<file path="src/rtl/motor_sequencer_pkg.sv">
// Shared types, widths and the throttle slew helper for the motor sequencer.
package motor_sequencer_pkg;

    localparam int THR_W   = 8;
    localparam int NUM_MOT = 4;

    typedef enum logic [1:0] {
        ST_DISARMED = 2'd0,
        ST_ARMING   = 2'd1,
        ST_FLY      = 2'd2,
        ST_FAILSAFE = 2'd3
    } seq_state_e;

    // One slew step of value toward target, limited to +/-step.
    // The 9-bit signed difference keeps the result bounded by target,
    // so it can never wrap past 0 or 255.
    function automatic logic [THR_W-1:0] slew_next(
        input logic [THR_W-1:0] value,
        input logic [THR_W-1:0] target,
        input logic [THR_W-1:0] step
    );
        logic signed [THR_W:0] diff;
        logic signed [THR_W:0] stp;
        diff = $signed({1'b0, target}) - $signed({1'b0, value});
        stp  = $signed({1'b0, step});
        if (diff > stp)
            return value + step;
        else if (diff < -stp)
            return value - step;
        else
            return target;
    endfunction

endpackage

</file>
<file path="src/rtl/motor_sequencer_if.sv">
// Flight-control side commands and motor_controller side drive signals.
interface motor_sequencer_if;
    import motor_sequencer_pkg::*;

    logic             arm_req;
    logic             disarm_req;
    logic             cmd_valid;
    logic [31:0]      cmd_throttle;

    logic             mc_reset;
    logic             mc_start;
    logic             mc_idle;
    logic [THR_W-1:0] throttle1;
    logic [THR_W-1:0] throttle2;
    logic [THR_W-1:0] throttle3;
    logic [THR_W-1:0] throttle4;
    logic [1:0]       seq_state;
    logic             failsafe;

    modport master (
        output arm_req, disarm_req, cmd_valid, cmd_throttle,
        input  mc_reset, mc_start, mc_idle, throttle1, throttle2, throttle3, throttle4,
               seq_state, failsafe
    );

    modport slave (
        input  arm_req, disarm_req, cmd_valid, cmd_throttle,
        output mc_reset, mc_start, mc_idle, throttle1, throttle2, throttle3, throttle4,
               seq_state, failsafe
    );

endinterface

</file>
<file path="src/rtl/motor_sequencer_throttle_slew.sv">
// One throttle channel: registered value that steps toward its target on each tick.
module motor_sequencer_throttle_slew
    import motor_sequencer_pkg::*;
(
    input  logic             clock,
    input  logic             reset_n,
    input  logic             tick,
    input  logic             clear,
    input  logic [THR_W-1:0] target,
    input  logic [THR_W-1:0] step,
    output logic [THR_W-1:0] value
);

    logic [THR_W-1:0] value_q, value_d;

    // Clear (disarm) beats the slew step so the motor drops to zero at once.
    always_comb begin
        value_d = value_q;
        if (clear)
            value_d = '0;
        else if (tick)
            value_d = slew_next(value_q, target, step);
    end

    // Value register.
    always_ff @(posedge clock or negedge reset_n) begin
        if (!reset_n)
            value_q <= '0;
        else
            value_q <= value_d;
    end

    assign value = value_q;

endmodule

</file>
<file path="src/rtl/motor_sequencer.sv">
// Motor sequencer: arming, slew-limited throttle tracking, command watchdog
// with failsafe ramp-down, and disarm through the motor_controller reset.
module motor_sequencer
    import motor_sequencer_pkg::*;
#(
    parameter int TICK_DIV   = 50000,
    parameter int ARM_TICKS  = 2000,
    parameter int SLEW_STEP  = 4,
    parameter int WDOG_TICKS = 100
) (
    input  logic              clock,
    input  logic              reset_n,
    motor_sequencer_if.slave  bus
);

    localparam int PW = $clog2(TICK_DIV);
    localparam int AW = $clog2(ARM_TICKS + 1);
    localparam int WW = $clog2(WDOG_TICKS + 1);

    localparam logic [PW-1:0]    PRESC_MAX = PW'(TICK_DIV - 1);
    localparam logic [AW-1:0]    ARM_LAST  = AW'(ARM_TICKS - 1);
    localparam logic [WW-1:0]    WDOG_LAST = WW'(WDOG_TICKS - 1);
    localparam logic [THR_W-1:0] STEP      = THR_W'(SLEW_STEP);

    seq_state_e                        state_q, state_d;
    logic [PW-1:0]                     presc_q, presc_d;
    logic [AW-1:0]                     arm_cnt_q, arm_cnt_d;
    logic [WW-1:0]                     wdog_q, wdog_d;
    // Lane 3 is motor 1 (cmd_throttle[31:24]) down to lane 0 = motor 4.
    logic [NUM_MOT-1:0][THR_W-1:0]     target_q, target_d;
    logic [NUM_MOT-1:0][THR_W-1:0]     thr;
    logic                              failsafe_q, failsafe_d;
    logic                              mc_reset_q, mc_reset_d;
    logic                              mc_start_q, mc_start_d;
    logic                              mc_idle_q, mc_idle_d;

    logic tick, arm_ok, wdog_exp, slew_en, slew_clr;

    assign tick     = (presc_q == PRESC_MAX);
    assign arm_ok   = (state_q == ST_DISARMED) && bus.arm_req && !bus.disarm_req && (target_q == '0);
    assign wdog_exp = (state_q == ST_FLY) && tick && !bus.cmd_valid && (wdog_q == WDOG_LAST);
    assign slew_en  = tick && ((state_q == ST_FLY) || (state_q == ST_FAILSAFE));
    assign slew_clr = (state_d == ST_DISARMED);

    // Next state, counters, targets and registered output drive.
    always_comb begin
        state_d    = state_q;
        arm_cnt_d  = arm_cnt_q;
        failsafe_d = failsafe_q;

        if (bus.disarm_req) begin
            state_d = ST_DISARMED;
        end else begin
            case (state_q)
                ST_DISARMED: if (arm_ok) begin
                    state_d    = ST_ARMING;
                    failsafe_d = 1'b0;
                end
                ST_ARMING: if (tick) begin
                    if (arm_cnt_q == ARM_LAST) state_d = ST_FLY;
                    else                       arm_cnt_d = arm_cnt_q + AW'(1);
                end
                ST_FLY: if (wdog_exp) begin
                    state_d    = ST_FAILSAFE;
                    failsafe_d = 1'b1;
                end
                ST_FAILSAFE: if (thr == '0) state_d = ST_DISARMED;
                default: state_d = ST_DISARMED;
            endcase
        end
        if (state_q != ST_ARMING) arm_cnt_d = '0;

        // Watchdog only runs in FLY; a command always wins over a same-cycle expiry.
        wdog_d = wdog_q;
        if (state_q != ST_FLY || bus.cmd_valid) wdog_d = '0;
        else if (tick)                          wdog_d = wdog_q + WW'(1);

        // Prescaler restarts on every state change so each phase is tick-aligned.
        presc_d = (state_d != state_q || tick) ? '0 : presc_q + PW'(1);

        target_d = target_q;
        if (state_d == ST_FAILSAFE) target_d = '0;
        else if (bus.cmd_valid)     target_d = bus.cmd_throttle;

        mc_reset_d = (state_d == ST_DISARMED);
        mc_start_d = (state_d == ST_ARMING) && (state_q != ST_ARMING);
        mc_idle_d  = (state_d == ST_DISARMED) || (state_d == ST_ARMING);
    end

    // State and control registers.
    always_ff @(posedge clock or negedge reset_n) begin
        if (!reset_n) begin
            state_q    <= ST_DISARMED;
            presc_q    <= '0;
            arm_cnt_q  <= '0;
            wdog_q     <= '0;
            target_q   <= '0;
            failsafe_q <= 1'b0;
            mc_reset_q <= 1'b1;
            mc_start_q <= 1'b0;
            mc_idle_q  <= 1'b1;
        end else begin
            state_q    <= state_d;
            presc_q    <= presc_d;
            arm_cnt_q  <= arm_cnt_d;
            wdog_q     <= wdog_d;
            target_q   <= target_d;
            failsafe_q <= failsafe_d;
            mc_reset_q <= mc_reset_d;
            mc_start_q <= mc_start_d;
            mc_idle_q  <= mc_idle_d;
        end
    end

    for (genvar i = 0; i < NUM_MOT; i++) begin : g_lane
        motor_sequencer_throttle_slew u_throttle_slew (
            .clock   (clock),
            .reset_n (reset_n),
            .tick    (slew_en),
            .clear   (slew_clr),
            .target  (target_q[i]),
            .step    (STEP),
            .value   (thr[i])
        );
    end

    assign bus.mc_reset  = mc_reset_q;
    assign bus.mc_start  = mc_start_q;
    assign bus.mc_idle   = mc_idle_q;
    assign bus.throttle1 = thr[3];
    assign bus.throttle2 = thr[2];
    assign bus.throttle3 = thr[1];
    assign bus.throttle4 = thr[0];
    assign bus.seq_state = state_q;
    assign bus.failsafe  = failsafe_q;

endmodule

</file>
<file path="src/flat_wrapper.sv">
// flat-port wrapper written by rule: the top's interface ports become plain ports
module motor_sequencer_flat import motor_sequencer_pkg::*;
#(
    parameter int TICK_DIV   = 50000,
    parameter int ARM_TICKS  = 2000,
    parameter int SLEW_STEP  = 4,
    parameter int WDOG_TICKS = 100
)
  (clock, reset_n, bus_arm_req, bus_disarm_req, bus_cmd_valid, bus_cmd_throttle, bus_mc_reset, bus_mc_start, bus_mc_idle, bus_throttle1, bus_throttle2, bus_throttle3, bus_throttle4, bus_seq_state, bus_failsafe);
  motor_sequencer_if bus_i ();
  input  logic clock;
  input  logic reset_n;
  input wire logic [$bits(bus_i.arm_req)-1:0] bus_arm_req;
  input wire logic [$bits(bus_i.disarm_req)-1:0] bus_disarm_req;
  input wire logic [$bits(bus_i.cmd_valid)-1:0] bus_cmd_valid;
  input wire logic [$bits(bus_i.cmd_throttle)-1:0] bus_cmd_throttle;
  output wire logic [$bits(bus_i.mc_reset)-1:0] bus_mc_reset;
  output wire logic [$bits(bus_i.mc_start)-1:0] bus_mc_start;
  output wire logic [$bits(bus_i.mc_idle)-1:0] bus_mc_idle;
  output wire logic [$bits(bus_i.throttle1)-1:0] bus_throttle1;
  output wire logic [$bits(bus_i.throttle2)-1:0] bus_throttle2;
  output wire logic [$bits(bus_i.throttle3)-1:0] bus_throttle3;
  output wire logic [$bits(bus_i.throttle4)-1:0] bus_throttle4;
  output wire logic [$bits(bus_i.seq_state)-1:0] bus_seq_state;
  output wire logic [$bits(bus_i.failsafe)-1:0] bus_failsafe;
  assign bus_i.arm_req = bus_arm_req;
  assign bus_i.disarm_req = bus_disarm_req;
  assign bus_i.cmd_valid = bus_cmd_valid;
  assign bus_i.cmd_throttle = bus_cmd_throttle;
  assign bus_mc_reset = bus_i.mc_reset;
  assign bus_mc_start = bus_i.mc_start;
  assign bus_mc_idle = bus_i.mc_idle;
  assign bus_throttle1 = bus_i.throttle1;
  assign bus_throttle2 = bus_i.throttle2;
  assign bus_throttle3 = bus_i.throttle3;
  assign bus_throttle4 = bus_i.throttle4;
  assign bus_seq_state = bus_i.seq_state;
  assign bus_failsafe = bus_i.failsafe;
  motor_sequencer #(.TICK_DIV(TICK_DIV), .ARM_TICKS(ARM_TICKS), .SLEW_STEP(SLEW_STEP), .WDOG_TICKS(WDOG_TICKS)) u_core (.clock(clock), .reset_n(reset_n), .bus(bus_i));
endmodule
</file>
<file path="config.mk">
export PLATFORM = ihp-sg13g2
export DESIGN_NAME = motor_sequencer_flat
export DESIGN_NICKNAME = d
export VERILOG_FILES = /design/src/rtl/motor_sequencer_pkg.sv /design/src/rtl/motor_sequencer_if.sv /design/src/rtl/motor_sequencer_throttle_slew.sv /design/src/rtl/motor_sequencer.sv /design/src/flat_wrapper.sv
export SDC_FILE = /design/constraint.sdc
export NUM_CORES = 1
export LEC_CHECK = 0
export ABC_AREA = 1
export BUFFER_PORTS_ARGS = -buffer_cell sg13g2_buf_2
export CAP_MARGIN = 30
export CELL_PAD_IN_SITES_DETAIL_PLACEMENT = 1
export CELL_PAD_IN_SITES_GLOBAL_PLACEMENT = 1
export CORE_AREA = 20 20 247 250
export DETAILED_ROUTE_END_ITERATION = 10
export DIE_AREA = 0 0 267 270
export PLACE_DENSITY_LB_ADDON = 0.1
export SLEW_MARGIN = 20
export SYNTH_ARGS = -nofsm -noshare
export SYNTH_HDL_FRONTEND = slang
export SYNTH_HIERARCHICAL = 1
export SYNTH_SLANG_ARGS = --single-unit
</file>
<file path="constraint.sdc">
create_clock -name clock -period 3.74 [get_ports clock]
set_input_delay 0.561 -clock clock [delete_from_list [all_inputs] [get_ports clock]]
set_output_delay 0.561 -clock clock [all_outputs]
set_load 0.02 [all_outputs]
</file>
### After elaboration in Yosys (flattened, before gate mapping)

Cells that the tools add are included.

| operators by class | value |
|---|---|
| multipliers | 0 |
| bitwise gates (word level) | 1 |
| reduce and logical (&&, ||, !) cells | 26 |
| $add $sub $neg | 15 |
| shift-type cells | 0 |
| equal/unequal tests | 15 |
| mux-type cells | 36 |
| order comparisons | 8 |
| div/mod/pow operators | 0 |

Operators with widths:

| operator | number |
|---|---|
| 8-bit two-way mux | 16 |
| 32-bit logical NOT | 2 |
| 32-bit two-way mux | 2 |
| 11-bit two-way mux | 5 |
| 9-bit by 4-bit greater-than comparator with 1-bit output, second input constant | 4 |
| 9-bit by 3-bit < comparator with 1-bit output, second input constant | 4 |
| 8-bit by 8-bit subtractor with 9-bit output | 4 |
| 8-bit by 3-bit adder with 8-bit output, second input constant | 4 |
| 8-bit by 3-bit subtractor with 8-bit output, second input constant | 4 |
| 16-bit by 1-bit adder with 16-bit output, second input constant | 1 |
| 16-bit equality test, second input constant | 1 |
| 16-bit two-way mux | 1 |
| 7-bit two-way mux | 2 |
| 2-bit two-way mux | 6 |
| 2-bit nonzero test | 6 |
| 11-bit by 1-bit adder with 11-bit output, second input constant | 1 |
| 11-bit equality test, second input constant | 1 |
| 1-bit logical AND | 8 |
| 2-bit by 1-bit != test with 1-bit output, second input constant | 4 |
| 2-bit case mux with 4 select lines | 1 |
| 4-bit AND reduction | 2 |
| 7-bit by 1-bit adder with 7-bit output, second input constant | 1 |
| 7-bit equality test, second input constant | 1 |
| 2-bit equality test, second input constant | 3 |
| other kinds (9) | 17 |

| word-level totals | value |
|---|---|
| flip-flop bits (word level) | 104 |
| ROM bits | 0 |
| input port bits | 37 |
| bits in writable memories | 0 |
| memories kept | 0 |
| latch bits | 0 |
| word-level logic and storage cells | 117 |
| output and inout port bits | 38 |

### Logic depth before layout (Yosys ltp)

Gate-level depths: netlist of the first run.

| logic depth | value |
|---|---|
| depth after elaboration | 10 |
| depth in mapped cells | 24 |
| mapped depth without buffers | 24 |

### Cells and area by module

The synthesis of the first run kept the hierarchy.

Modules (own cells, without submodules):

| module | sequential area each (sq um) | area each (sq um) | cells each | instances |
|---|---|---|---|---|
| motor_sequencer_throttle_slew | 391.9 | 2806.9 | 280 | 4 |
| motor_sequencer | 3527.2 | 6537.3 | 432 | 1 |

### Worst setup path after synthesis of the first run

No wires, ideal clock.

| path | value |
|---|---|
| path kind | input-to-reg |
| from | input bus_disarm_req |
| to | register u_core.g_lane[0].u_throttle_slew.value_q[2] |
| arrival time | 1.831 ns |
| stages on the path | 16 |
| setup slack | 1.782 ns |
| cells stage by stage | inv_1 nand3_1 nor2_1 nand3_1 nor2_1 nor2_1 nand3_1 nand2_1 inv_1 nor2_1 nor2_1 nor2_1 inv_1 a21oi_1 nand2_1 o21ai_1 |

| between the ends | value |
|---|---|
| longest elaborated chain between the ends | 8 |

Ends and longest elaborated chain:

| element | line | source |
|---|---|---|
| start, declared | flat_wrapper.sv:14 | `input wire logic [$bits(bus_i.disarm_req)-1:0] bus_disarm_req;` |
| 1-bit logical NOT | motor_sequencer.sv:40 | `assign arm_ok = (state_q == ST_DISARMED) && bus.arm_req && !bus.disarm_req && (target_q == '0);` |
| 1-bit logical AND (2 in series) | motor_sequencer.sv:40 |  |
| 2-bit two-way mux | motor_sequencer.sv:55 | `ST_DISARMED: if (arm_ok) begin` |
| 2-bit case mux with 4 select lines | motor_sequencer.sv:54 | `case (state_q)` |
| 2-bit two-way mux (*) | motor_sequencer.sv:51 | `if (bus.disarm_req) begin` |
| via u_core.state_d[0] | motor_sequencer.sv:25 | `seq_state_e state_q, state_d;` |
| 2-bit logical NOT (*) | - |  |
| via u_core.mc_reset_d | motor_sequencer.sv:33 | `logic mc_reset_q, mc_reset_d;` |
| 8-bit two-way mux / 2-bit nonzero test (equally long branches) | - |  |
| end signal, assigned | motor_sequencer_throttle_slew.sv:30 | `value_q <= value_d;` |
| end, declared | motor_sequencer_throttle_slew.sv:14 | `logic [THR_W-1:0] value_q, value_d;` |

Mark *: on every way through the listed nets, which the timed path passes. The rest lies on a longest branch.
A chain may end at the register's enable or synchronous reset.

### Final worst setup path of the first run

| path | value |
|---|---|
| from | register u_core.presc_q[0] |
| to | register u_core.g_lane[1].u_throttle_slew.value_q[6] |

| between the ends | value |
|---|---|
| longest elaborated chain between the ends | 9 |

Ends and longest elaborated chain:

| element | line | source |
|---|---|---|
| start, declared | motor_sequencer.sv:26 | `logic [PW-1:0] presc_q, presc_d;` |
| start signal, assigned | motor_sequencer.sv:104 | `presc_q <= presc_d;` |
| 16-bit equality test (*) | motor_sequencer.sv:39 | `assign tick = (presc_q == PRESC_MAX);` |
| 1-bit logical AND (3 in series) | motor_sequencer.sv:41 | `assign wdog_exp = (state_q == ST_FLY) && tick && !bus.cmd_valid && (wdog_q == WDOG_LAST);` |
| 2-bit two-way mux | motor_sequencer.sv:63 | `ST_FLY: if (wdog_exp) begin` |
| 2-bit case mux with 4 select lines (*) | motor_sequencer.sv:54 |  |
| 2-bit two-way mux (*) | motor_sequencer.sv:51 |  |
| via u_core.state_d[0] | motor_sequencer.sv:25 |  |
| 2-bit logical NOT (*) | - |  |
| via u_core.mc_reset_d | motor_sequencer.sv:33 |  |
| 8-bit two-way mux / 2-bit nonzero test (equally long branches) | - |  |
| end signal, assigned | motor_sequencer_throttle_slew.sv:30 |  |
| end, declared | motor_sequencer_throttle_slew.sv:14 |  |

Marked as above.

==> results.yml, run 1 <==
sta:
  max_slew_margin: 0.8741
  grt_setup_unrepaired: "no"
  fmax_ghz: 0.4232
  finClkSkew_ns: 0.01387
  tightest_slew_ns: 0.3156
  holdWs_ns: 0.2836
  fanout_violations: 1
  min_period_ns: 2.363
  tns_ns: 0
  hold_violations: 0
  final_max_slew_viol_count: 0
  period_share: 0.6318
  final-setup-viol-count: 0
worst_setup_path:
  startpoint_type: "flop"
  end_kind: "flop"
  required_ns: 3.91
  arrival_ns: 2.53
  criticalPathCategory: "reg2reg"
  critPathMaxFanout: 8
global_route:
  antenna_found_initial: 0
  metal4_usage: 0.001144
  grt_pass1_vias: 10250
  metal3_usage: 0.1165
  grt_start_max_net_pins: 17
  use_metal2: 0.1780
  grt_pass1_wl_um: 63090
  grt_overflow: 0
  busiest_layer: "Metal2"
  grt_usage: 0.07222
drt:
  via_count: 9558
  wirelength_um: 39640
  drt_iter0_drc: 297
  route.detailed.wl_per_inst_um: 21.20
  via_per_inst: 5.111
  ant_nets: 0
  drt-metal2-wl_um: 22070
  drc: 0
  drt_pass1_iterations: 4
  routed-wl-metal3_um: 17080
  wl_metal4_um: 472
floorplanning:
  tap_cells: 0
  num_rows: 60
  io_pins: 75
  initial_core_util: 0.3457
  die_width_um: 267
  core_area_sq_um: 51380
  fp.dieH_um: 270
  dieArea_sq_um: 72090
place:
  dp.cells: 1845
  place.gp.congestion: 0.4995
  port_buffers: 74
  dp_hpwl_um: 33470
synthesis:
  synth_comb_area_leader: "simple AND/OR/NAND/NOR gates"
  syn_inst: 1552
  synthTopCellsByArea: "dfrbpq_1, nand2_1, xnor2_1, nor2_1, nand3_1"
  yosysSeqAreaShare: 0.2868
  synth_top_area_frac: 0.2868
  synth_cell_types: 31
  yosysTopAreaCell: "dfrbpq_1"
  yosysWarningCount: 8
  synth_area_sq_um: 17760
  synth_compound_area_frac: 0.09243
  synth_seq_cells: 104
  synthMuxAreaShare: 0
  yosys.area_share.simple: 0.4386
  syn_avg_cell_area_sq_um: 11.45
  synth_xor_area_frac: 0.1136
clock_tree:
  clock_sinks: 104
  cts_buffer_depth: 2
  cts_max_level: 4
  cts_hold_buf: 0
  cts.repair.resized: 0
  root_buffer: "buf_8"
  clk_latency_ns: 0.30
  clk_pin_slew_ns: 0.03
  cts_inserted_buffers: 17
  cts_setup_buffers: 0
  tritoncts: "built"
power_and_ir_drop:
  comb_power_share: 0.182
  p_int_uw: 2443
  seq_power_share: 0.511
  switchingPower_uw: 750.9
  power_density_nw_per_um2: 153.7
  peakVddDrop_uv: 4038
  clkPwrFrac: 0.307
  switching_share: 0.2349
  p_leak_uw: 1.792
layout:
  drive_above_1_share: 0.1283
  n_antenna_cell: 0
  area_growth_pct: 17.06
  instances_no_fill: 1870
  nNetsFinal: 1901
outcome:
  status: "finished with violations"
  violations: "max-fanout violations"
job:
  drv_cap: 0
min_path:
  hp-class: "reg2reg"
-- critical path, stage by stage (launching register included) --
cell	delay, ns
dfrbpq_1	0.21
nand2_2	0.09
nor3_2	0.17
inv_1	0.10
nor3_2	0.26
nand2_1	0.10
nand2_1	0.05
nand3_1	0.13
nand2_1	0.08
inv_1	0.04
nor2_1	0.16
buf_1	0.19
nor2_1	0.08
nor2_1	0.13
inv_1	0.16
a21oi_1	0.10
nand2_1	0.07
o21ai_1	0.10
-- metrics by stage --
step / util / setup slack (ns) / area, sq um / total power (uW)
after global placement: 0.3893 / 1.455 / 20000 / 2215
after global routing: 0.4047 / 1.084 / 20790 / 3346
final: 0.4047 / 1.377 / 20790 / 3196
after detailed placement: 0.3893 / 1.405 / 20000 / 2227
after CTS: 0.4047 / 1.406 / 20790 / 3213
after floorplan: - / 1.782 / 19090 / 2071
-- power by group through the flow --
stage               sequential, uW  clock, uW  combinational [uW]
floorplan                     1620          0                 447
global placement              1650          0                 566
detailed placement            1650          0                 576
CTS                           1640        996                 580
global route                  1640       1040                 663
finish                        1630        981                 581
-- final timing paths --
| kind | from | end | slack, ns | cells after the start |
|---|---|---|---|---|
| setup / recovery | u_core/presc_q[0]$_DFF_PN0_ | u_core/g_lane[1].u_throttle_slew/value[6]$_DFFE_PN0P_ | 1.38 | 17 |
| hold reg to reg | u_core/arm_cnt_q[10]$_DFFE_PN0P_ | u_core/arm_cnt_q[10]$_DFFE_PN0P_ | 0.28 | 1 |
| min in group asynchronous | reset_n | u_core/arm_cnt_q[1]$_DFFE_PN0P_ | 0.68 | 2 |
| max in group asynchronous | reset_n | u_core/target_q[4]$_DFFE_PN0P_ | 2.28 | 5 |
| setup reg to reg | u_core/presc_q[0]$_DFF_PN0_ | u_core/g_lane[1].u_throttle_slew/value[6]$_DFFE_PN0P_ | 1.38 | 17 |
| hold / removal | u_core/arm_cnt_q[10]$_DFFE_PN0P_ | u_core/arm_cnt_q[10]$_DFFE_PN0P_ | 0.28 | 1 |
-- cell usage after synthesis (all sizes together) --
cell	number
and2	1
and3	2
a21oi	92
nand3	130
nor2b	20
a21o	4
xor2	38
buf	12
inv	189
a221oi	1
nand2b	67
dfrbpq	104
tielo	1
nor3	29
nand4	2
nand2	450
xnor2	101
nor2	216
o21ai	77
tiehi	1
nand3b	11
nor4	4
-- state kept, by name (all words and copies together), names as in the netlist --
register and count:
u_core/bus.seq_state 2, u_core/presc_q 16, u_core/wdog_q 7, u_core/arm_cnt_q 11, u_core/bus.mc_start 1, u_core/bus.failsafe 1
u_core/g_lane.u_throttle_slew/value 32, u_core/bus.mc_idle 1, u_core/bus.mc_reset 1, u_core/target_q 32
-- layout make-up --
class,instances,area [sq um]
Clock buffer,17,749.3
Clock inverter,8,43.55
Fill cell,4050,30590
Inverter,189,1094
Multi-Input combinational cell,1245,11450
Sequential cell,104,5095
Tie cell,184,1335
Timing Repair Buffer,123,1027
-- routing by layer --
metal	part of all wire	up-vias
Metal5	0.00030	-
Metal2	0.56	4093
Metal1	-	5405
Metal3	0.43	58
Metal4	0.012	2
-- logic make-up after synthesis --
| kind of cell | count (synthesis) |
|---|---|
| other | 2 |
| and+or+nand+nor | 932 |
| DFF | 104 |
| AOI/OAI and AO/OA | 174 |
| xor gates and xnor gates | 139 |
| buffers and inverters | 201 |
-- placed cells by master, fill, tap and decap left out, drive strengths merged, types with 2 or more instances in the layout --
master	instances
nor4	4
a21oi	92
nor2	216
xnor2	101
nand3	130
nor2b	20
nand2	450
nand2b	67
o21ai	77
a21o	4
nand4	2
tielo	164
buf	140
inv	197
xor2	38
tiehi	20
nand3b	11
nor3	29
dfrbpq	104
and3	2
No activity file was read; power rests on OpenSTA's default activity.
==> run 2: changes to the inputs <==
--- a/config.mk
+++ b/config.mk
@@ -5,14 +5,14 @@
 export SDC_FILE = /design/constraint.sdc
 export NUM_CORES = 1
 export LEC_CHECK = 0
-export ABC_AREA = 1
+export ABC_AREA = 0
 export BUFFER_PORTS_ARGS = -buffer_cell sg13g2_buf_2
 export CAP_MARGIN = 30
 export CELL_PAD_IN_SITES_DETAIL_PLACEMENT = 1
 export CELL_PAD_IN_SITES_GLOBAL_PLACEMENT = 1
-export CORE_AREA = 20 20 247 250
+export CORE_AREA = 20 20 250 253
 export DETAILED_ROUTE_END_ITERATION = 10
-export DIE_AREA = 0 0 267 270
+export DIE_AREA = 0 0 270 273
 export PLACE_DENSITY_LB_ADDON = 0.1
 export SLEW_MARGIN = 20
 export SYNTH_ARGS = -nofsm -noshare
==> constraint.sdc (replaced) <==
create_clock -name clock -period 2.2 [get_ports clock]
set_input_delay 0.33 -clock clock [delete_from_list [all_inputs] [get_ports clock]]
set_output_delay 0.33 -clock clock [all_outputs]
set_load 0.02 [all_outputs]
==> run 2 against run 1 <==
Net effect:
- the flow finishes with violations (max-fanout violations, negative setup slack)
- flip-flop and latch count stayed put
- largest power group unchanged
- final cell count is 3.3% lower
- sequential power is 71% higher
- hold slack worse by 0.058 ns
- total power is 68% higher
- routed wire length is 21% higher
- clock power is 71% higher
- final area is 5.8% higher
- synthesized cell count is 8.1% lower
- area after synthesis is 2.7% higher
- combinational power is 59% higher
- critical endpoint is now u_core/g_lane[2].u_throttle_slew/value[1]$_DFFE_PN0P_
- critical path depth is 3 lower
==> results.yml, run 2 <==
sta:
  max_slew_margin: 0.7907
  fmax_ghz: 0.4468
  fanout_violations: 1
  final-setup-viol-count: 4
  final_max_slew_viol_count: 0
  hold_violations: 0
  tightest_slew_ns: 0.5249
  setup_slack_ns: -0.03824
  period_share: 1.017
  finClkSkew_ns: 0.009186
  grt_setup_unrepaired: "yes"
  min_period_ns: 2.238
worst_setup_path:
  reg2reg_to: "u_core/g_lane[2].u_throttle_slew/value[1]$_DFFE_PN0P_"
  worstReg2RegStart: "u_core/target_q[17]$_DFFE_PN0P_"
  required_ns: 2.37
  path_cells: "nand2b_2 -> a221oi_1 -> a21oi_2 -> o21ai_1 -> xor2_1 -> buf_1 -> a21oi_2 -> a221oi_1 -> nor4_2 -> nor3_2 -> buf_2 -> mux2_1 -> mux2_1 -> o21ai_1"
  cp_top_family: "compound AO/OA/AOI/OAI gates"
  r2r_setup_slack_ns: -0.04
  ff2ff_path_depth: 14
  criticalPathCategory: "reg2reg"
  cpPeakStageDelay_ns: 0.22
  critPathMaxFanout: 5
  arrival_ns: 2.41
  startpoint_type: "flop"
  cp_num_buf_inv: 2
  cpMaxStageDelayCell: "a221oi_1"
  end_kind: "flop"
layout:
  regArea_sq_um: 5117
  layout_common_cells: "buf_1, nor2_1, o21ai_1, a21oi_1, buf_2"
  area_growth_pct: 20.63
  final_common_cell: "buf_1"
  final_cell_area_sq_um: 22010
  drive_above_1_share: 0.1305
  nNetsFinal: 1839
  nFillCells: 3943
  multiInputGateArea_sq_um: 12190
  n_antenna_cell: 0
drt:
  drt_pass1_iterations: 4
  ant_nets: 0
  route.detailed.wl_per_inst_um: 26.52
  routed-wl-metal3_um: 21250
  wl_metal4_um: 328
  drc: 0
  via_count: 10320
  wirelength_um: 47950
  drt_iter0_drc: 385
  top_layer: "Metal4"
  via_per_inst: 5.709
  drt-metal2-wl_um: 26370
clock_tree:
  cts_max_level: 4
  cts_hold_buf: 0
  clock_sinks: 104
  cts_inserted_buffers: 17
  clk_latency_ns: 0.31
  root_buffer: "buf_8"
  clk_pin_slew_ns: 0.03
  cts_buffer_depth: 2
  tritoncts: "built"
synthesis:
  yosysSeqAreaShare: 0.2793
  syn_inst: 1427
  synth_seq_cells: 104
  synth_area_sq_um: 18240
  syn_avg_cell_area_sq_um: 12.78
  synthFlopType: "dfrbpq_1"
  yosysMostFrequentCell: "nor2_1"
  yosysWarningCount: 8
  synth_cell_types: 38
  synthTopCellsByArea: "dfrbpq_1, o21ai_1, xnor2_1, a21oi_1, nor2_1"
  yosysTopAreaCell: "dfrbpq_1"
  synth_common_cells: "nor2_1, o21ai_1, a21oi_1"
  synth_top_area_frac: 0.2793
global_route:
  grt_usage: 0.08378
  antenna_found_initial: 0
  grt_pass1_wl_um: 72500
  grt_start_max_net_pins: 17
  grt_pass1_vias: 10850
  grt_overflow: 0
floorplanning:
  initial_core_util: 0.3506
  num_rows: 60
  io_pins: 75
  die_width_um: 270
  dieArea_sq_um: 73710
  fp.dieH_um: 273
  tap_cells: 0
  core_area_sq_um: 52040
place:
  postPlaceCellArea_sq_um: 20300
  place.gp.congestion: 0.4927
  dpl_worst_slack_ns: -0.09006
  dp_hpwl_um: 39080
  port_buffers: 74
min_path:
  hold_start: "bus_cmd_throttle[9]"
  hp-class: "in2reg"
  whs_endpoint: "u_core/target_q[9]$_DFFE_PN0P_"
  worstHoldPathCells: 3
outcome:
  status: "finished with violations"
  violations: "max-fanout violations, negative setup slack"
power_and_ir_drop:
  p_leak_uw: 1.796
  peakVddDrop_uv: 7264
  power_density_nw_per_um2: 244.4
job:
  drv_cap: 0
## run 2: repair_timing
item | 4_1_cts | 5_1_grt
endpoints found under the setup margin | 21 | 40
gates cloned | 0 | 0
setup buffers | 5 | 48
resized for setup | 8 | 90
pin swaps | 11 | 102
## run 2: kinds of logic after synthesis
group,synth area share
buffers and inverters,0.06554
xor gates and xnor gates,0.1281
DFF,0.2793
muxes,0.02467
AOI/OAI and AO/OA,0.1931
other,0.0007956
and+or+nand+nor,0.3085
## run 2: where the power goes
group / internal (uW) / switching [uW]
sequential: 2690 / 83.6
clock: 1100 / 576
combinational: 418 / 503
## run 2: worst max-delay path by stage
| stage | endpoint | startpoint | cells past startpoint |
|---|---|---|---|
| finish | u_core/g_lane[2].u_throttle_slew/value[1]$_DFFE_PN0P_ | u_core/target_q[17]$_DFFE_PN0P_ | 14 |
| global route | u_core/g_lane[2].u_throttle_slew/value[1]$_DFFE_PN0P_ | u_core/target_q[17]$_DFFE_PN0P_ | 14 |
| CTS | u_core/g_lane[1].u_throttle_slew/value[5]$_DFFE_PN0P_ | u_core/g_lane[1].u_throttle_slew/value[1]$_DFFE_PN0P_ | 14 |
| detailed placement | u_core/g_lane[2].u_throttle_slew/value[0]$_DFFE_PN0P_ | u_core/target_q[17]$_DFFE_PN0P_ | 13 |
| global placement | u_core/g_lane[2].u_throttle_slew/value[0]$_DFFE_PN0P_ | u_core/target_q[17]$_DFFE_PN0P_ | 13 |
| floorplan | u_core/g_lane[1].u_throttle_slew/value[0]$_DFFE_PN0P_ | u_core/g_lane[1].u_throttle_slew/value[0]$_DFFE_PN0P_ | 13 |
## run 2: through the flow
step / util / hold slack, ns / instances / total power (uW) / TNS, ns
CTS: 0.4068 / 0.2024 / 1760 / 5298 / 0
global placement: 0.3902 / 0.2936 / 1730 / 3592 / -0.1470
finish: 0.4229 / 0.2260 / 1808 / 5377 / -0.06168
detailed placement: 0.3902 / 0.3000 / 1730 / 3603 / -0.5266
global route: 0.4229 / 0.1952 / 1808 / 5586 / -2.328
floorplan: - / 0.2810 / 1533 / 3360 / 0
## run 2: layout make-up
type / instances / area share
clock buffers: 17 / 0.03405
clock inverters: 8 / 0.001979
inverters: 73 / 0.01814
multi-input cells: 1187 / 0.5540
flip-flops and latches: 104 / 0.2325
tie cells: 108 / 0.03562
repair buffers: 311 / 0.1237
## run 2: worst min-delay path: cells and delay by family
family                 cells  cell delay (ns)
AOI/OAI and AO/OA          1             0.07
buffers and inverters      1             0.06
and+or+nand+nor            1             0.03
## run 2: routing by layer
layer,global-route usage,vias up
Metal1,-,5583
Metal2,0.2051,4681
Metal3,0.1373,58
Metal4,0,0
Metal5,0,-
